### src/rtl/bus_cycle_responder.sv
// Terminates decoded 68k bus cycles: DTACK after per-select wait states or device ready,
// BERR on bad decode or timeout. Outputs are registered; cycle held until AS negates.
module bus_cycle_responder #(
  parameter int                     NUM_SELECTS  = 8,
  parameter int                     WAIT_W       = 4,
  parameter logic [NUM_SELECTS-1:0] EXT_MASK     = '0,
  parameter int                     BERR_TIMEOUT = 64
) (
  input  logic                            clk,
  input  logic                            rst,
  input  logic                            as_n,
  input  logic [NUM_SELECTS-1:0]          cs,
  input  logic [NUM_SELECTS*WAIT_W-1:0]   waits,
  input  logic [NUM_SELECTS-1:0]          ready,
  output logic                            dtack_n,
  output logic                            berr_n,
  output logic                            busy,
  output logic [$clog2(NUM_SELECTS)-1:0]  sel_idx
);

  localparam int SEL_W = $clog2(NUM_SELECTS);
  localparam int TMO_W = $clog2(BERR_TIMEOUT) + 1;
  localparam logic [TMO_W-1:0] TMO_LAST = TMO_W'(BERR_TIMEOUT - 1);

  typedef enum logic [2:0] {
    IDLE,
    WAIT,
    ACK,
    ERR,
    RELEASE
  } state_t;

  state_t            state;
  logic [WAIT_W-1:0] wcnt;
  logic [TMO_W-1:0]  tmo;
  logic              ext_mode;

  logic [SEL_W-1:0]  cs_idx;
  logic              cs_onehot;
  logic [WAIT_W-1:0] cs_waits;
  logic              wait_done;

  // Lowest set bit wins; only meaningful when cs is one-hot.
  always_comb begin
    cs_idx = '0;
    for (int i = NUM_SELECTS - 1; i >= 0; i--) begin
      if (cs[i]) cs_idx = SEL_W'(i);
    end
  end

  assign cs_onehot = (cs != '0) && ((cs & (cs - NUM_SELECTS'(1))) == '0);
  assign cs_waits  = waits[int'(cs_idx)*WAIT_W +: WAIT_W];
  assign wait_done = ext_mode ? ready[sel_idx] : (wcnt == '0);

  always_ff @(posedge clk) begin
    if (rst) begin
      state    <= IDLE;
      dtack_n  <= 1'b1;
      berr_n   <= 1'b1;
      busy     <= 1'b0;
      sel_idx  <= '0;
      wcnt     <= '0;
      tmo      <= '0;
      ext_mode <= 1'b0;
    end else begin
      case (state)
        IDLE: begin
          if (!as_n) begin
            sel_idx  <= cs_idx;
            busy     <= 1'b1;
            tmo      <= '0;
            ext_mode <= EXT_MASK[cs_idx];
            if (!cs_onehot) begin
              state <= ERR;
            end else begin
              state <= WAIT;
              wcnt  <= EXT_MASK[cs_idx] ? '0 : cs_waits;
            end
          end
        end

        // Abort beats termination; termination beats timeout on the same edge.
        WAIT: begin
          if (as_n) begin
            state <= IDLE;
            busy  <= 1'b0;
          end else if (wait_done) begin
            state   <= ACK;
            dtack_n <= 1'b0;
          end else if (tmo == TMO_LAST) begin
            state  <= ERR;
            berr_n <= 1'b0;
          end else begin
            if (wcnt != '0) wcnt <= wcnt - WAIT_W'(1);
            if (tmo != '1)  tmo  <= tmo + TMO_W'(1);
          end
        end

        ACK: begin
          if (as_n) begin
            state   <= RELEASE;
            dtack_n <= 1'b1;
            busy    <= 1'b0;
          end else begin
            dtack_n <= 1'b0;
          end
        end

        // Entered straight from IDLE on a bad decode, so BERR lands one edge after accept.
        ERR: begin
          if (as_n) begin
            state  <= RELEASE;
            berr_n <= 1'b1;
            busy   <= 1'b0;
          end else begin
            berr_n <= 1'b0;
          end
        end

        RELEASE: begin
          state   <= IDLE;
          dtack_n <= 1'b1;
          berr_n  <= 1'b1;
          busy    <= 1'b0;
        end

        default: begin
          state   <= IDLE;
          dtack_n <= 1'b1;
          berr_n  <= 1'b1;
          busy    <= 1'b0;
        end
      endcase
    end
  end

endmodule
### config.mk
export PLATFORM = ihp-sg13g2
export DESIGN_NAME = bus_cycle_responder
export DESIGN_NICKNAME = d
export VERILOG_FILES = /design/src/rtl/bus_cycle_responder.sv
export SDC_FILE = /design/constraint.sdc
export NUM_CORES = 1
export LEC_CHECK = 0
export BUFFER_PORTS_ARGS = -buffer_cell sg13g2_buf_2
export CAP_MARGIN = 20
export CELL_PAD_IN_SITES_DETAIL_PLACEMENT = 0
export CELL_PAD_IN_SITES_GLOBAL_PLACEMENT = 1
export CORE_MARGIN = 22
export CORE_UTILIZATION = 40
export DETAILED_ROUTE_END_ITERATION = 7
export GPL_TIMING_DRIVEN = 1
export PLACE_DENSITY_LB_ADDON = 0.1
export SETUP_SLACK_MARGIN = 0.4
export SLEW_MARGIN = 10
export SYNTH_ARGS = -nofsm -noshare
export SYNTH_HDL_FRONTEND = slang
export SYNTH_SLANG_ARGS = --single-unit
export TNS_END_PERCENT = 10
### constraint.sdc
create_clock -name clk -period 1.9 [get_ports clk]
set_input_delay 0.38 -clock clk [delete_from_list [all_inputs] [get_ports clk]]
set_output_delay 0.38 -clock clk [all_outputs]
set_load 0.01 [all_outputs]
# --- After elaboration in Yosys (flattened, before gate mapping) ---
# Memory sizes are Yosys's and may differ from the RTL's.
# Index checks and enable logic that the tools add are counted.
op_classes:
  addsub: 3
  magnitude_cmp: 2
  n_eq_ne: 17
  shift: 1
  mux: 44
  bitwise: 4
  n_reduce_logical: 18
ops:
  columns: ["cell", "n"]
  rows:
  - ["$mux W3", 13]
  - ["$mux W7", 5]
  - ["$shiftx A32 B6 Y4", 1]
  - ["$mux W4", 7]
  - ["$ne A2 B2 Y1 const B", 9]
  - ["$pmux W7 S2", 1]
  - ["$mux W1", 11]
  - ["$pmux W3 S3", 1]
  - ["$and A8 B8 Y8", 1]
  - ["$logic_not A8 Y1", 1]
  - ["$lt A3 B4 Y1 const B", 2]
  - ["$pmux W4 S2", 1]
  - ["$reduce_bool A8 Y1", 1]
  - ["$sub A8 B1 Y8 const B", 1]
  - ["$add A7 B1 Y7 const B", 1]
  - ["$eq A7 B6 Y1 const B", 1]
  - ["$ne A7 B7 Y1 const B", 1]
  - ["$reduce_and A7 Y1", 1]
  - ["$eq A3 B2 Y1 const B", 2]
  - ["$pmux W1 S3", 2]
  - ["$reduce_and A3 Y1", 2]
  - ["$reduce_and A6 Y1", 1]
  - ["$reduce_or A2 Y1", 3]
  - ["$logic_not A4 Y1", 1]
  - ["15 further kinds", 19]
totals:
  register_bits: 21
  mem_bits_ro: 8
  inputBits: 51
  n_memories: 1
mem_list:
  columns: ["memory", "words", "word_bits", "rd", "rd_clocked_by_memory_dff", "wr", "line", "rtl"]
  rows:
  - ["(name not given)", 8, 1, 1, 0, 0, "77", "wcnt <= EXT_MASK[cs_idx] ? '0 : cs_waits;"]

# --- Logic depth before layout (Yosys ltp) ---
# Gate-level depths: netlist of the first run.
depth:
  word_depth: 14
  depth_mapped: 8

# --- Least setup slack after synthesis of the first run ---
# No wires, ideal clock.
synth_path:
  path_kind: "input to register"
  from: "in cs[1]"
  to: "reg wcnt[1]"
  setup_ps: 127
  arrival_time_ps: 1276
  required_time_ps: 1773
  setup_slack_ps: 497
  path_stages: 7
  n_path_buf: 1
  cell_sequence: "buf_8 or4_1 nor4_1 nor4_1 a221oi_1 nand2b_2 o21ai_1"
synth_between:
  elab_chain_len: 8
synth_rtl:
  columns: ["item", "line", "rtl"]
  rows:
  - ["start: declaration", "12", "input logic [NUM_SELECTS-1:0] cs,"]
  - ["branches (longest 8 deep; another with $sub A8 B1 Y8)", null, null]
  - ["end signal: assignment", "77", null]
  - ["end signal: assignment", "94", "if (wcnt != '0) wcnt <= wcnt - WAIT_W'(1);"]
  - ["end: declaration", "34", "logic [WAIT_W-1:0] wcnt;"]
# Parallel ways; which one is timed is not known. The select of a mux whose other input is x is not followed.
# A chain may end at the register's enable or synchronous reset.

# --- Worst setup path in the final report of the first run ---
layout_path:
  from: "in cs[1]"
  to: "reg wcnt[2]"
# Same word-level chain as after synthesis.

==> flow_summary.html, run 1 <==
<table>
<tr><th>Metric</th><th>Value</th></tr>
<tr><th colspan="2">Routing</th></tr>
<tr><td>Pre-Repair DR Iteration Count</td><td>4</td></tr>
<tr><td>Antenna Violating Nets Remaining</td><td>0</td></tr>
<tr><td>Vias per inst</td><td>around 5.7</td></tr>
<tr><td>DRC violation count after routing</td><td>0</td></tr>
<tr><td>Sum of routed wire segments on Metal2</td><td>4.22 mm</td></tr>
<tr><td>Routed WL per cell</td><td>about 23 µm</td></tr>
<tr><td>Drt initial violations</td><td>68</td></tr>
<tr><td>DR WL Metal3</td><td>approximately 3.2 mm</td></tr>
<tr><td>Routed length on Metal4</td><td>about 52 µm</td></tr>
<tr><td>Via count</td><td>around 1800</td></tr>
<tr><td>Detailed Route WL</td><td>7.47 mm</td></tr>
<tr><th colspan="2">STA</th></tr>
<tr><td>Fin crit share</td><td>74.0%</td></tr>
<tr><td>Total count of hold-check failures in the final report</td><td>0</td></tr>
<tr><td>Final period demand of the worst path</td><td>1410 ps</td></tr>
<tr><td>Count of final setup violators</td><td>0</td></tr>
<tr><td>Max Freq</td><td>711 MHz</td></tr>
<tr><td>Worst slew margin relative to its limit</td><td>88.4%</td></tr>
<tr><td>Setup TNS</td><td>0 ps</td></tr>
<tr><td>Final setup margin</td><td>494 ps</td></tr>
<tr><td>Slew at the pin with the worst max-slew slack</td><td>about 290 ps</td></tr>
<tr><td>Worst clock skew</td><td>4.84 ps</td></tr>
<tr><td>Max-fanout violation count</td><td>0</td></tr>
<tr><td>RSZ-0062 raised after global routing</td><td>no</td></tr>
<tr><td>Final slew viol count</td><td>0</td></tr>
<tr><th colspan="2">Final layout</th></tr>
<tr><td>Cell area after layout</td><td>0.00392 mm²</td></tr>
<tr><td>Signed area change from the synthesized netlist to the final layout</td><td>22.3%</td></tr>
<tr><td>Footprint of the flip-flops and latches</td><td>a little under 0.001 mm²</td></tr>
<tr><td>Diodes inserted</td><td>0</td></tr>
<tr><td>Combined area of the multi-input logic cells</td><td>0.00203 mm²</td></tr>
<tr><td>Non-Filler Instances</td><td>321</td></tr>
<tr><td>Number of fillers in the final layout</td><td>between 500 and 600</td></tr>
<tr><td>Share of final-layout standard cells stronger than drive strength 1</td><td>21.5%</td></tr>
<tr><td>Layout Nets</td><td>374</td></tr>
<tr><th colspan="2">Yosys</th></tr>
<tr><td>Flip-flop and latch count after synthesis</td><td>20</td></tr>
<tr><td>Dominant register cell in the synthesized netlist</td><td>sg13g2_dfrbpq_1</td></tr>
<tr><td>Main area contributors after synthesis</td><td>sg13g2_dfrbpq_1 (31%), sg13g2_a21oi_1 (6.8%), sg13g2_a221oi_1 (5.9%)</td></tr>
<tr><td>Cell with the most instances after synthesis</td><td>sg13g2_nor2_1</td></tr>
<tr><td>Cell count after synthesis</td><td>244</td></tr>
<tr><td>Total standard cell area after synthesis</td><td>about 0.0032 mm²</td></tr>
<tr><td>Cell type contributing the most total cell area after synthesis</td><td>sg13g2_dfrbpq_1</td></tr>
<tr><td>Number of warnings issued by yosys</td><td>1</td></tr>
<tr><td>Average footprint of a synthesized cell</td><td>13.1 µm²</td></tr>
<tr><td>Fraction of the yosys area taken by sequential cells</td><td>30.6%</td></tr>
<tr><td>Most common library cells after synthesis</td><td>sg13g2_nor2_1 (26), sg13g2_a21oi_1 (24), sg13g2_inv_1 (22)</td></tr>
<tr><td>Count of different cell masters after synthesis</td><td>29</td></tr>
<tr><td>Post-synth top area share</td><td>roughly 31%</td></tr>
<tr><th colspan="2">Floorplanning</th></tr>
<tr><td>Chip width</td><td>~130 µm</td></tr>
<tr><td>Number of primary I/O pins</td><td>57</td></tr>
<tr><td>Starting Density</td><td>41.3%</td></tr>
<tr><td>Number of tap instances</td><td>0</td></tr>
<tr><td>Floorplan die area</td><td>0.0178 mm²</td></tr>
<tr><td>Die H</td><td>between 100 and 150 µm</td></tr>
<tr><td>Floorplan Core Area</td><td>0.00776 mm²</td></tr>
<tr><td>Row count</td><td>23</td></tr>
<tr><th colspan="2">Worst setup path</th></tr>
<tr><td>Slack of the worst reg-to-reg path</td><td>560 ps</td></tr>
<tr><td>Worst reg2reg startpoint</td><td>wcnt[0]$_SDFFE_PP0P_</td></tr>
<tr><td>Crit path arrival time</td><td>1460 ps</td></tr>
<tr><td>Data required time of the critical path</td><td>1960 ps</td></tr>
<tr><td>Critical path class</td><td>in -&gt; reg</td></tr>
<tr><td>Timing startpoint of the critical path</td><td>cs[1]</td></tr>
<tr><td>Critical path fanouts, max</td><td>7</td></tr>
<tr><td>FF-to-FF End</td><td>wcnt[0]$_SDFFE_PP0P_</td></tr>
<tr><td>CP Capture Point</td><td>wcnt[2]$_SDFFE_PP0P_</td></tr>
<tr><td>Worst R2R Path Depth</td><td>7</td></tr>
<tr><td>Startpoint type of the worst setup path</td><td>input port</td></tr>
<tr><td>Type of element capturing the critical path</td><td>register</td></tr>
<tr><th colspan="2">Clock tree</th></tr>
<tr><td>CTS tree</td><td>done</td></tr>
<tr><td>Number of clock sinks</td><td>20</td></tr>
<tr><td>Deepest level of the CTS H-tree</td><td>2</td></tr>
<tr><td>Hold Buf Count CTS</td><td>0</td></tr>
<tr><td>Root Driver</td><td>sg13g2_buf_4</td></tr>
<tr><td>Deepest clock path buffer count</td><td>2</td></tr>
<tr><td>CTS buffer count</td><td>5</td></tr>
<tr><td>Clock transition at the register clock pins on the worst setup and hold paths after CTS</td><td>40 ps</td></tr>
<tr><td>Clock latency of the later-clocked register in the worst-skew pair</td><td>around 180 ps</td></tr>
<tr><th colspan="2">GRT</th></tr>
<tr><td>Global-route wire length before repair</td><td>12.1 mm</td></tr>
<tr><td>Grt total ovfl</td><td>0</td></tr>
<tr><td>Metal4 usage</td><td>0%</td></tr>
<tr><td>Grt peak-use layer</td><td>Metal2</td></tr>
<tr><td>Metal2 Usage GRT</td><td>15.1%</td></tr>
<tr><td>Antenna violations before repair</td><td>0</td></tr>
<tr><td>Fraction of Metal3 tracks used by global routing</td><td>9.39%</td></tr>
<tr><td>Global-route usage over all layers</td><td>5.94%</td></tr>
<tr><td>Number of global-route vias before repair</td><td>1974</td></tr>
<tr><td>Pin count of the biggest net entering global routing</td><td>9</td></tr>
<tr><th colspan="2">Worst hold path</th></tr>
<tr><td>Hold WC Path Type</td><td>reg -&gt; reg</td></tr>
<tr><th colspan="2">Placed design</th></tr>
<tr><td>Global placer's final weighted congestion</td><td>0.533</td></tr>
<tr><td>Number of placed cells counting well taps</td><td>315</td></tr>
<tr><td>DP Wirelength</td><td>around 6.2 mm</td></tr>
<tr><td>Count of port buffers added during placement</td><td>48</td></tr>
<tr><td>Post-place setup slack</td><td>roughly 170 ps</td></tr>
<tr><td>Total cell area at the placement stage</td><td>0.00378 mm²</td></tr>
<tr><th colspan="2">Power and ir drop</th></tr>
<tr><td>Pwr dens</td><td>between 200 and 250 mW/mm²</td></tr>
<tr><td>LEAKAGE</td><td>246 nW</td></tr>
<tr><td>Maximum vdd drop</td><td>5.19 mV</td></tr>
<tr><th colspan="2">Job</th></tr>
<tr><td>Number of max-cap violations</td><td>0</td></tr>
<tr><th colspan="2">Status</th></tr>
<tr><td>Outcome</td><td>completed</td></tr>
</table>
==> how the worst min path moves through the flow <==
stage	startpoint	endpoint	slack, ps	depth (start not counted)
finish	tmo[4]$_SDFFE_PP0P_	tmo[4]$_SDFFE_PP0P_	300	2
global route	tmo[4]$_SDFFE_PP0P_	tmo[4]$_SDFFE_PP0P_	340	2
CTS	busy$_SDFFE_PP0P_	busy$_SDFFE_PP0P_	320	2
detailed placement	busy$_SDFFE_PP0P_	busy$_SDFFE_PP0P_	300	2
global placement	tmo[4]$_SDFFE_PP0P_	tmo[4]$_SDFFE_PP0P_	290	2
floorplan	tmo[4]$_SDFFE_PP0P_	tmo[4]$_SDFFE_PP0P_	260	2
==> per-stage QoR <==
step                utilization [%]  total power, W  hold slack, ps
floorplan                         -        0.000713             263
global placement               48.7        0.000783             292
detailed placement             48.7        0.000784             302
CTS                            49.8        0.000978             316
global route                   50.5         0.00102             336
finish                         50.5        0.000972             304
==> cells by family (layout without fill, tap and decap cells) <==
family	count (synthesis)	count (layout)	share of synthesized area [%]
and+or+nand+nor	117	117	35.8
xor gates and xnor gates	3	3	1.36
DFF	20	20	30.6
buffers and inverters	35	93	7.47
muxes	2	2	2.38
AOI/OAI and AO/OA	66	66	22.1
other	1	20	0.227
==> worst max-delay path, stage by stage <==
cell and delay [ps]:
sg13g2_buf_2 100, sg13g2_or4_1 280, sg13g2_nor4_2 190, sg13g2_nor4_1 90, sg13g2_a221oi_1 140, sg13g2_buf_2 120
sg13g2_nand2b_2 50, sg13g2_o21ai_1 90
==> registers in the layout (all words and copies together) (netlist names) <==
register / cells
tmo: 7
sel_idx: 3
dtack_n: 1
wcnt: 4
berr_n: 1
busy: 1
state: 3
==> metal layers <==
layer | vias up | part of all wire (%)
Metal4 | 0 | 0.70
Metal5 | - | 0
Metal1 | 1029 | -
Metal2 | 787 | 57
Metal3 | 14 | 43
==> timing repair <==
item                                    CTS  global route
gates resized for setup                   1             8
gates cloned                              0             0
setup buffers                             0             1
endpoints found under the setup margin    1             4
pin swaps                                 0             1
==> power breakdown <==
part / internal [W] / total, W / switching, W
registers: 0.000582 / 0.000589 / 0.00000754
logic: 0.0000875 / 0.000192 / 0.000105
clock network: 0.0000968 / 0.000191 / 0.0000937
total: 0.000766 / 0.000972 / 0.000206
==> final cells by class <==
class,instances,area share (%)
Sequential cell,20,25.0
Inverter,22,3.06
Multi-Input combinational cell,188,51.8
Clock buffer,5,1.85
Timing Repair Buffer,66,14.6
Tie cell,20,3.70
==> cell usage in the layout (no fill, tap or decap), types with 7 or more instances in the layout <==
cell type	n
sg13g2_nor3_1	11
sg13g2_a21o_1	9
sg13g2_or2_1	9
sg13g2_nand3_1	9
sg13g2_a21oi_1	24
sg13g2_dfrbpq_1	20
sg13g2_tiehi	20
sg13g2_nor4_2	8
sg13g2_nor2b_1	11
sg13g2_o21ai_1	17
sg13g2_inv_1	22
sg13g2_a221oi_1	13
sg13g2_and3_1	7
sg13g2_buf_1	14
sg13g2_nor2_1	25
sg13g2_buf_2	52
sg13g2_nand2b_1	7
sg13g2_nor4_1	7
No activity file was read; power rests on OpenSTA's default activity.
==> inputs of run 2 (changes only) <==
- CORE_UTILIZATION: 40 -> 36
- clock period: 1.9 -> 1.2 ns (I/O delays scaled with it)
==> run 2 against run 1 <==
The flow now finishes with violations (negative setup slack); global-route usage about the same; critical path depth rose by 1; utilization increased by 5.1 points; sequential share of layout area is 4.2 points lower; cell area rose by 21%; sequential cell count stayed put; clock power up 58%; register-to-register slack worse by 450 ps; sequential power up 58%; clock skew increased by 2.5 ps; routed wire length up 10%; power increased by 68%; largest cell class unchanged.
==> flow_summary.html, run 2 (synthesized netlist as in run 1, its figures left out) <==
<table>
<tr><th>Metric</th><th>Value</th></tr>
<tr><th colspan="2">STA</th></tr>
<tr><td>Fin crit share</td><td>102%</td></tr>
<tr><td>Slew at the pin with the worst max-slew slack</td><td>244 ps</td></tr>
<tr><td>Final setup margin</td><td>-25.0 ps</td></tr>
<tr><td>Max Freq</td><td>816 MHz</td></tr>
<tr><td>Worst clock skew</td><td>7.34 ps</td></tr>
<tr><td>Tightest hold margin</td><td>between 200 and 250 ps</td></tr>
<tr><td>Total count of hold-check failures in the final report</td><td>0</td></tr>
<tr><td>Worst slew margin relative to its limit</td><td>90.3%</td></tr>
<tr><td>Max-fanout violation count</td><td>0</td></tr>
<tr><td>Final period demand of the worst path</td><td>1220 ps</td></tr>
<tr><td>Count of final setup violators</td><td>2</td></tr>
<tr><td>Final slew viol count</td><td>0</td></tr>
<tr><td>RSZ-0062 raised after global routing</td><td>yes</td></tr>
<tr><td>Setup TNS</td><td>-27.5 ps</td></tr>
<tr><th colspan="2">Worst setup path</th></tr>
<tr><td>Startpoint type of the worst setup path</td><td>input port</td></tr>
<tr><td>Slack of the worst reg-to-reg path</td><td>110 ps</td></tr>
<tr><td>Top delay family on crit path</td><td>simple AND/OR/NAND/NOR gates</td></tr>
<tr><td>Type of element capturing the critical path</td><td>register</td></tr>
<tr><td>FF-to-FF End</td><td>wcnt[1]$_SDFFE_PP0P_</td></tr>
<tr><td>Worst stage delay on the critical path</td><td>240 ps</td></tr>
<tr><td>Critical path fanouts, max</td><td>6</td></tr>
<tr><td>Series of cell instances along the critical path</td><td>buf_4, buf_8, nor4_2, buf_1, a221oi_1, a21o_1, a22oi_1, and4_1, o21ai_1</td></tr>
<tr><td>Number of buffers and inverters on the critical path</td><td>3</td></tr>
<tr><td>Worst reg2reg startpoint</td><td>state[0]$_SDFFE_PP0P_</td></tr>
<tr><td>Worst R2R Path Depth</td><td>7</td></tr>
<tr><td>Crit path arrival time</td><td>approximately 1300 ps</td></tr>
<tr><td>Data required time of the critical path</td><td>1270 ps</td></tr>
<tr><td>Cell with the largest stage delay on the worst path</td><td>sg13g2_nor4_2</td></tr>
<tr><td>Critical path class</td><td>in -&gt; reg</td></tr>
<tr><th colspan="2">GRT</th></tr>
<tr><td>Number of global-route vias before repair</td><td>2137</td></tr>
<tr><td>Grt total ovfl</td><td>0</td></tr>
<tr><td>Global-route wire length before repair</td><td>around 13 mm</td></tr>
<tr><td>Global-route usage over all layers</td><td>5.91%</td></tr>
<tr><td>Antenna violations before repair</td><td>0</td></tr>
<tr><td>Pin count of the biggest net entering global routing</td><td>9</td></tr>
<tr><th colspan="2">Routing</th></tr>
<tr><td>DRC violation count after routing</td><td>0</td></tr>
<tr><td>Pre-Repair DR Iteration Count</td><td>4</td></tr>
<tr><td>Via count</td><td>2054</td></tr>
<tr><td>Vias per inst</td><td>approximately 5.4</td></tr>
<tr><td>Drt initial violations</td><td>approximately 100</td></tr>
<tr><td>Routed WL per cell</td><td>21.6 µm</td></tr>
<tr><td>Detailed Route WL</td><td>8.25 mm</td></tr>
<tr><td>Antenna Violating Nets Remaining</td><td>0</td></tr>
<tr><th colspan="2">Clock tree</th></tr>
<tr><td>Root Driver</td><td>sg13g2_buf_4</td></tr>
<tr><td>CTS buffer count</td><td>5</td></tr>
<tr><td>CTS tree</td><td>done</td></tr>
<tr><td>Number of clock sinks</td><td>20</td></tr>
<tr><td>Clock transition at the register clock pins on the worst setup and hold paths after CTS</td><td>40 ps</td></tr>
<tr><td>Deepest clock path buffer count</td><td>2</td></tr>
<tr><td>Clock latency of the later-clocked register in the worst-skew pair</td><td>190 ps</td></tr>
<tr><td>Deepest level of the CTS H-tree</td><td>2</td></tr>
<tr><th colspan="2">Floorplanning</th></tr>
<tr><td>Number of tap instances</td><td>0</td></tr>
<tr><td>Die H</td><td>~140 µm</td></tr>
<tr><td>Number of primary I/O pins</td><td>57</td></tr>
<tr><td>Row count</td><td>24</td></tr>
<tr><td>Starting Density</td><td>37.5%</td></tr>
<tr><td>Chip width</td><td>138 µm</td></tr>
<tr><td>Floorplan Core Area</td><td>approximately 0.0085 mm²</td></tr>
<tr><td>Floorplan die area</td><td>0.0191 mm²</td></tr>
<tr><th colspan="2">Power and ir drop</th></tr>
<tr><td>Cell internal power dissipation</td><td>0.00128 W</td></tr>
<tr><td>Comb pwr share</td><td>between 20 and 25%</td></tr>
<tr><td>Portion of total power attributed to sequential cells</td><td>around 57%</td></tr>
<tr><td>Maximum vdd drop</td><td>5.91 mV</td></tr>
<tr><td>Share of total power in the clock network</td><td>18.4%</td></tr>
<tr><td>Switching power share of the total</td><td>21.4%</td></tr>
<tr><td>Switching power total</td><td>0.000349 W</td></tr>
<tr><td>Pwr dens</td><td>344 mW/mm²</td></tr>
<tr><td>LEAKAGE</td><td>260 nW</td></tr>
<tr><th colspan="2">Status</th></tr>
<tr><td>Failing checks</td><td>negative setup slack</td></tr>
<tr><td>Outcome</td><td>complete, but fails checks</td></tr>
<tr><th colspan="2">Final layout</th></tr>
<tr><td>Most frequent cells in the layout</td><td>sg13g2_buf_2 (63), sg13g2_buf_1 (48), sg13g2_inv_1 (22)</td></tr>
<tr><td>Most common library cell in the layout ignoring fill and taps</td><td>sg13g2_buf_2</td></tr>
<tr><td>Layout Nets</td><td>435</td></tr>
<tr><td>Largest registers</td><td>tmo x7, wcnt x4</td></tr>
<tr><td>Register name with the most flops</td><td>tmo</td></tr>
<tr><td>Flip-flop count of the largest register, all copies and words added</td><td>7</td></tr>
<tr><td>Share of final-layout standard cells stronger than drive strength 1</td><td>32.7%</td></tr>
<tr><td>Diodes inserted</td><td>0</td></tr>
<tr><td>Signed area change from the synthesized netlist to the final layout</td><td>48.2%</td></tr>
<tr><th colspan="2">Worst hold path</th></tr>
<tr><td>Worst hold path stage count</td><td>2</td></tr>
<tr><td>Launch instance of the worst min-delay path</td><td>rst</td></tr>
<tr><td>Destination of the worst hold path</td><td>tmo[0]$_SDFFE_PP0P_</td></tr>
<tr><td>Hold WC Path Type</td><td>in -&gt; reg</td></tr>
<tr><th colspan="2">Placed design</th></tr>
<tr><td>DP Wirelength</td><td>6.98 mm</td></tr>
<tr><td>Post-place setup slack</td><td>-239 ps</td></tr>
<tr><td>Global placer's final weighted congestion</td><td>just over 0.5</td></tr>
<tr><td>Count of port buffers added during placement</td><td>48</td></tr>
<tr><th colspan="2">Job</th></tr>
<tr><td>Number of max-cap violations</td><td>0</td></tr>
</table>
-- run 2: changes by cell type in the layout (fill, tap and decap cells not counted), moves of 5 or more --
| cell | delta |
|---|---|
| sg13g2_a21oi_1 | -5 |
| sg13g2_a21oi_2 | +5 |
| sg13g2_buf_1 | +34 |
| sg13g2_buf_2 | +11 |
| sg13g2_buf_4 | +5 |
| sg13g2_buf_8 | +10 |
| sg13g2_dfrbpq_1 | -5 |
| sg13g2_dfrbpq_2 | +5 |
| sg13g2_nor2_1 | -5 |
| sg13g2_nor2_2 | +5 |
-- run 2: metrics by stage --
| step | instance area [µm²] | std cells | total power [W] | utilization, % |
|---|---|---|---|---|
| after floorplan | 3380 | 263 | 0.00113 | - |
| after global placement | 4360 | 376 | 0.00130 | 51.1 |
| after detailed placement | 4360 | 376 | 0.00130 | 51.1 |
| after CTS | 4570 | 381 | 0.00162 | 53.5 |
| after global routing | 4750 | 382 | 0.00171 | 55.6 |
| final | 4750 | 382 | 0.00163 | 55.6 |
-- run 2: worst max-delay path by stage --
| stage | cells past startpoint | startpoint | end | slack (ps) |
|---|---|---|---|---|
| final | 9 | cs[0] | wcnt[1]$_SDFFE_PP0P_ | -20 |
| after global routing | 10 | cs[2] | wcnt[2]$_SDFFE_PP0P_ | -50 |
| after CTS | 8 | cs[2] | wcnt[0]$_SDFFE_PP0P_ | -10 |
| after detailed placement | 8 | cs[0] | wcnt[1]$_SDFFE_PP0P_ | -240 |
| after global placement | 8 | cs[0] | wcnt[1]$_SDFFE_PP0P_ | -250 |
| after floorplan | 7 | cs[1] | wcnt[0]$_SDFFE_PP0P_ | -30 |
-- run 2: layout make-up --
type,count,area [µm²]
clock buffer,5,72.6
fill,521,3790
inverter,22,120
multi-input combinational,188,2150
sequential,20,989
tie,20,145
timing repair buffer,127,1270
-- run 2: routing by layer --
metal / part of all wire (%) / routed length (µm) / GRT usage [%]
Metal4: 1.3 / 104 / 0
Metal5: 0 / 0 / 0
Metal2: 57 / 4720 / 15.3
Metal3: 41 / 3430 / 9.12
-- run 2: power by group through the flow --
| stage | clock (W) | sequential, W | combinational (W) |
|---|---|---|---|
| final | 0.000301 | 0.000932 | 0.000400 |
| after detailed placement | 0 | 0.000940 | 0.000358 |
| after global placement | 0 | 0.000940 | 0.000358 |
| after CTS | 0.000315 | 0.000930 | 0.000377 |
| after floorplan | 0 | 0.000943 | 0.000188 |
| after global routing | 0.000342 | 0.000932 | 0.000439 |
-- run 2: worst reg2reg max path: stages, from the launching register on --
cell             delay (ps)
sg13g2_dfrbpq_1         180
sg13g2_buf_4            100
sg13g2_nand2b_1          70
sg13g2_nor2_2            70
sg13g2_nor4_1           220
sg13g2_a22oi_1          130
sg13g2_and4_1           120
sg13g2_o21ai_1           80
-- run 2: what timing repair did --
item                       4_1_cts  5_1_grt
gates resized for setup         20       38
setup buffers                    0        1
pin swaps                        8       28
setup endpoints to repair       18       18
hold buffers                     0        0
==> inputs of run 3 (changes only) <==
- CORE_ASPECT_RATIO: not set -> 1.75
- HOLD_SLACK_MARGIN: not set -> 0.15
==> run 3 against run 2 <==
The run still ends with negative setup slack unresolved; cell area is 1.4% higher; clock-buffer cell count did not move; combinational power up 1%; utilization is 0.38 points higher; critical path depth is 1 higher; via count up 5.6%; power up 0.82%; sequential share of layout area down 0.17 points; final cell count up 2.1%; maximum frequency up 0.86%; global-route usage grew 0.29 points.
==> flow_summary.html, run 3 (synthesized netlist as in run 1, its figures left out) <==
<table>
<tr><th>Metric</th><th>Value</th></tr>
<tr><th colspan="2">Clock tree</th></tr>
<tr><td>Deepest clock path buffer count</td><td>2</td></tr>
<tr><td>Number of clock sinks</td><td>20</td></tr>
<tr><td>CTS buffer count</td><td>5</td></tr>
<tr><td>Clock latency of the later-clocked register in the worst-skew pair</td><td>190 ps</td></tr>
<tr><td>Deepest level of the CTS H-tree</td><td>2</td></tr>
<tr><td>Root Driver</td><td>sg13g2_buf_4</td></tr>
<tr><td>Hold Buf Count CTS</td><td>0</td></tr>
<tr><td>CTS tree</td><td>done</td></tr>
<tr><td>Clock transition at the register clock pins on the worst setup and hold paths after CTS</td><td>around 50 ps</td></tr>
<tr><th colspan="2">Floorplanning</th></tr>
<tr><td>Die H</td><td>~170 µm</td></tr>
<tr><td>Floorplan Core Area</td><td>0.00859 mm²</td></tr>
<tr><td>Number of primary I/O pins</td><td>57</td></tr>
<tr><td>Row count</td><td>32</td></tr>
<tr><td>Starting Density</td><td>37.3%</td></tr>
<tr><td>Number of tap instances</td><td>0</td></tr>
<tr><td>Floorplan die area</td><td>~0.02 mm²</td></tr>
<tr><td>Chip width</td><td>115 µm</td></tr>
<tr><th colspan="2">Placed design</th></tr>
<tr><td>Total cell area at the placement stage</td><td>around 0.0043 mm²</td></tr>
<tr><td>Post-place setup slack</td><td>-254 ps</td></tr>
<tr><td>DP Wirelength</td><td>about 7.2 mm</td></tr>
<tr><td>Count of port buffers added during placement</td><td>48</td></tr>
<tr><td>Global placer's final weighted congestion</td><td>0.550</td></tr>
<tr><th colspan="2">Worst setup path</th></tr>
<tr><td>Timing startpoint of the critical path</td><td>cs[2]</td></tr>
<tr><td>CP Capture Point</td><td>state[1]$_SDFFE_PP0P_</td></tr>
<tr><td>Series of cell instances along the critical path</td><td>buf_16, or4_1, nor4_2, buf_1, buf_1, buf_1, buf_1, nor2b_1, nor4_2, nor4_1</td></tr>
<tr><td>Number of buffers and inverters on the critical path</td><td>5</td></tr>
<tr><td>Worst stage delay on the critical path</td><td>260 ps</td></tr>
<tr><td>Data required time of the critical path</td><td>approximately 1300 ps</td></tr>
<tr><td>Critical path fanouts, max</td><td>3</td></tr>
<tr><td>Worst R2R Path Depth</td><td>7</td></tr>
<tr><td>FF-to-FF End</td><td>wcnt[0]$_SDFFE_PP0P_</td></tr>
<tr><td>Worst reg2reg startpoint</td><td>wcnt[1]$_SDFFE_PP0P_</td></tr>
<tr><td>Slack of the worst reg-to-reg path</td><td>100 ps</td></tr>
<tr><td>Total number of cells along the worst setup path</td><td>10</td></tr>
<tr><td>Cell with the largest stage delay on the worst path</td><td>sg13g2_or4_1</td></tr>
<tr><td>Most repeated library cell on the critical path</td><td>sg13g2_buf_1</td></tr>
<tr><td>Crit path arrival time</td><td>1290 ps</td></tr>
<tr><td>Startpoint type of the worst setup path</td><td>input port</td></tr>
<tr><td>Critical path class</td><td>in -&gt; reg</td></tr>
<tr><td>Type of element capturing the critical path</td><td>register</td></tr>
<tr><td>Top delay family on crit path</td><td>simple AND/OR/NAND/NOR gates</td></tr>
<tr><th colspan="2">Routing</th></tr>
<tr><td>Drt initial violations</td><td>127</td></tr>
<tr><td>Via count</td><td>2170</td></tr>
<tr><td>DRC violation count after routing</td><td>0</td></tr>
<tr><td>Detailed Route WL</td><td>8.66 mm</td></tr>
<tr><td>Routed WL per cell</td><td>between 20 and 25 µm</td></tr>
<tr><td>Vias per inst</td><td>5.56</td></tr>
<tr><td>Pre-Repair DR Iteration Count</td><td>4</td></tr>
<tr><td>Antenna Violating Nets Remaining</td><td>0</td></tr>
<tr><th colspan="2">Final layout</th></tr>
<tr><td>Cell area after layout</td><td>0.00481 mm²</td></tr>
<tr><td>Number of fillers in the final layout</td><td>between 500 and 600</td></tr>
<tr><td>Register name with the most flops</td><td>tmo</td></tr>
<tr><td>Signed area change from the synthesized netlist to the final layout</td><td>50.2%</td></tr>
<tr><td>Footprint of the flip-flops and latches</td><td>994 µm²</td></tr>
<tr><td>Layout Nets</td><td>443</td></tr>
<tr><td>Largest registers</td><td>tmo x7, wcnt x4</td></tr>
<tr><td>Share of final-layout standard cells stronger than drive strength 1</td><td>33.1%</td></tr>
<tr><td>Most common library cell in the layout ignoring fill and taps</td><td>sg13g2_buf_2</td></tr>
<tr><td>Most frequent cells in the layout</td><td>sg13g2_buf_2 (62), sg13g2_buf_1 (58), sg13g2_inv_1 (21)</td></tr>
<tr><td>Flip-flop count of the largest register, all copies and words added</td><td>7</td></tr>
<tr><td>Combined area of the multi-input logic cells</td><td>0.00218 mm²</td></tr>
<tr><td>Diodes inserted</td><td>0</td></tr>
<tr><th colspan="2">STA</th></tr>
<tr><td>Count of final setup violators</td><td>2</td></tr>
<tr><td>Worst clock skew</td><td>8.31 ps</td></tr>
<tr><td>Total count of hold-check failures in the final report</td><td>0</td></tr>
<tr><td>Slew at the pin with the worst max-slew slack</td><td>220 ps</td></tr>
<tr><td>Final setup margin</td><td>-14.5 ps</td></tr>
<tr><td>Max Freq</td><td>~820 MHz</td></tr>
<tr><td>Fin crit share</td><td>101%</td></tr>
<tr><td>Worst slew margin relative to its limit</td><td>91.2%</td></tr>
<tr><td>Max-fanout violation count</td><td>0</td></tr>
<tr><td>Final slew viol count</td><td>0</td></tr>
<tr><td>Final period demand of the worst path</td><td>1210 ps</td></tr>
<tr><td>RSZ-0062 raised after global routing</td><td>yes</td></tr>
<tr><th colspan="2">GRT</th></tr>
<tr><td>Global-route usage over all layers</td><td>6.20%</td></tr>
<tr><td>Pin count of the biggest net entering global routing</td><td>9</td></tr>
<tr><td>Number of global-route vias before repair</td><td>approximately 2100</td></tr>
<tr><td>Global-route wire length before repair</td><td>13.6 mm</td></tr>
<tr><td>Antenna violations before repair</td><td>0</td></tr>
<tr><td>Grt total ovfl</td><td>0</td></tr>
<tr><th colspan="2">Job</th></tr>
<tr><td>Number of max-cap violations</td><td>0</td></tr>
<tr><th colspan="2">Status</th></tr>
<tr><td>Outcome</td><td>complete, but fails checks</td></tr>
<tr><td>Failing checks</td><td>negative setup slack</td></tr>
<tr><th colspan="2">Power and ir drop</th></tr>
<tr><td>Maximum vdd drop</td><td>4.31 mV</td></tr>
<tr><td>LEAKAGE</td><td>253 nW</td></tr>
<tr><td>Pwr dens</td><td>about 340 mW/mm²</td></tr>
<tr><th colspan="2">Worst hold path</th></tr>
<tr><td>Hold WC Path Type</td><td>in -&gt; reg</td></tr>
<tr><td>Launch instance of the worst min-delay path</td><td>rst</td></tr>
</table>
[run 3: cell count changes in the layout (fill, tap and decap cells not counted), moves of 2 or more]
cell             previous run  this run
sg13g2_buf_1               48        58
sg13g2_a21oi_1             19        16
sg13g2_a21oi_2              5         8
sg13g2_dfrbpq_1            15        12
sg13g2_dfrbpq_2             5         8
sg13g2_buf_8               10         8
[run 3: final cells by class]
type,count,share of cell area [%]
Clock buffer,5,1.51
Inverter,22,2.53
Multi-Input combinational cell,188,45.2
Sequential cell,20,20.7
Tie cell,20,3.02
Timing Repair Buffer,135,27.1
[run 3: timing repair]
| item | 4_1_cts | 5_1_grt |
|---|---|---|
| endpoints found under the setup margin | 18 | 18 |
| setup buffers | 5 | 1 |
| pin swaps | 45 | 29 |
| gates resized for setup | 52 | 17 |
[run 3: per-stage QoR]
step | hold WS [ps] | total power (W) | setup TNS [ps] | utilization, % | cells
global route | 218 | 0.00172 | -334 | 56.0 | 390
finish | 221 | 0.00165 | -14.6 | 56.0 | 390
global placement | 287 | 0.00129 | -952 | 50.3 | 379
floorplan | 263 | 0.00113 | -128 | - | 263
detailed placement | 287 | 0.00129 | -1050 | 50.3 | 379
CTS | 214 | 0.00164 | -8.73 | 54.9 | 389
[run 3: worst min-delay path by stage]
stage / slack, ps / to / depth (start not counted)
6_report: 220 / tmo[0]$_SDFFE_PP0P_ / 2
5_1_grt: 220 / tmo[0]$_SDFFE_PP0P_ / 2
4_1_cts: 210 / tmo[0]$_SDFFE_PP0P_ / 2
3_5_place_dp: 290 / tmo[4]$_SDFFE_PP0P_ / 2
3_3_place_gp: 290 / tmo[4]$_SDFFE_PP0P_ / 2
2_1_floorplan: 260 / tmo[4]$_SDFFE_PP0P_ / 2
[run 3: report_power, final]
group | internal (W) | switching (W) | total (W)
clock network | 0.000153 | 0.000152 | 0.000305
registers | 0.000924 | 0.0000120 | 0.000936
logic | 0.000205 | 0.000199 | 0.000404
total | 0.00128 | 0.000363 | 0.00165
[run 3: per-layer routing]
metal	vias up	track usage, %	part of all wire (%)	routed length (µm)
Metal4	0	0.148	3.3	285
Metal5	-	0	0	0
Metal1	1172	-	-	-
Metal3	42	7.87	36	3100
Metal2	956	18.3	61	5270
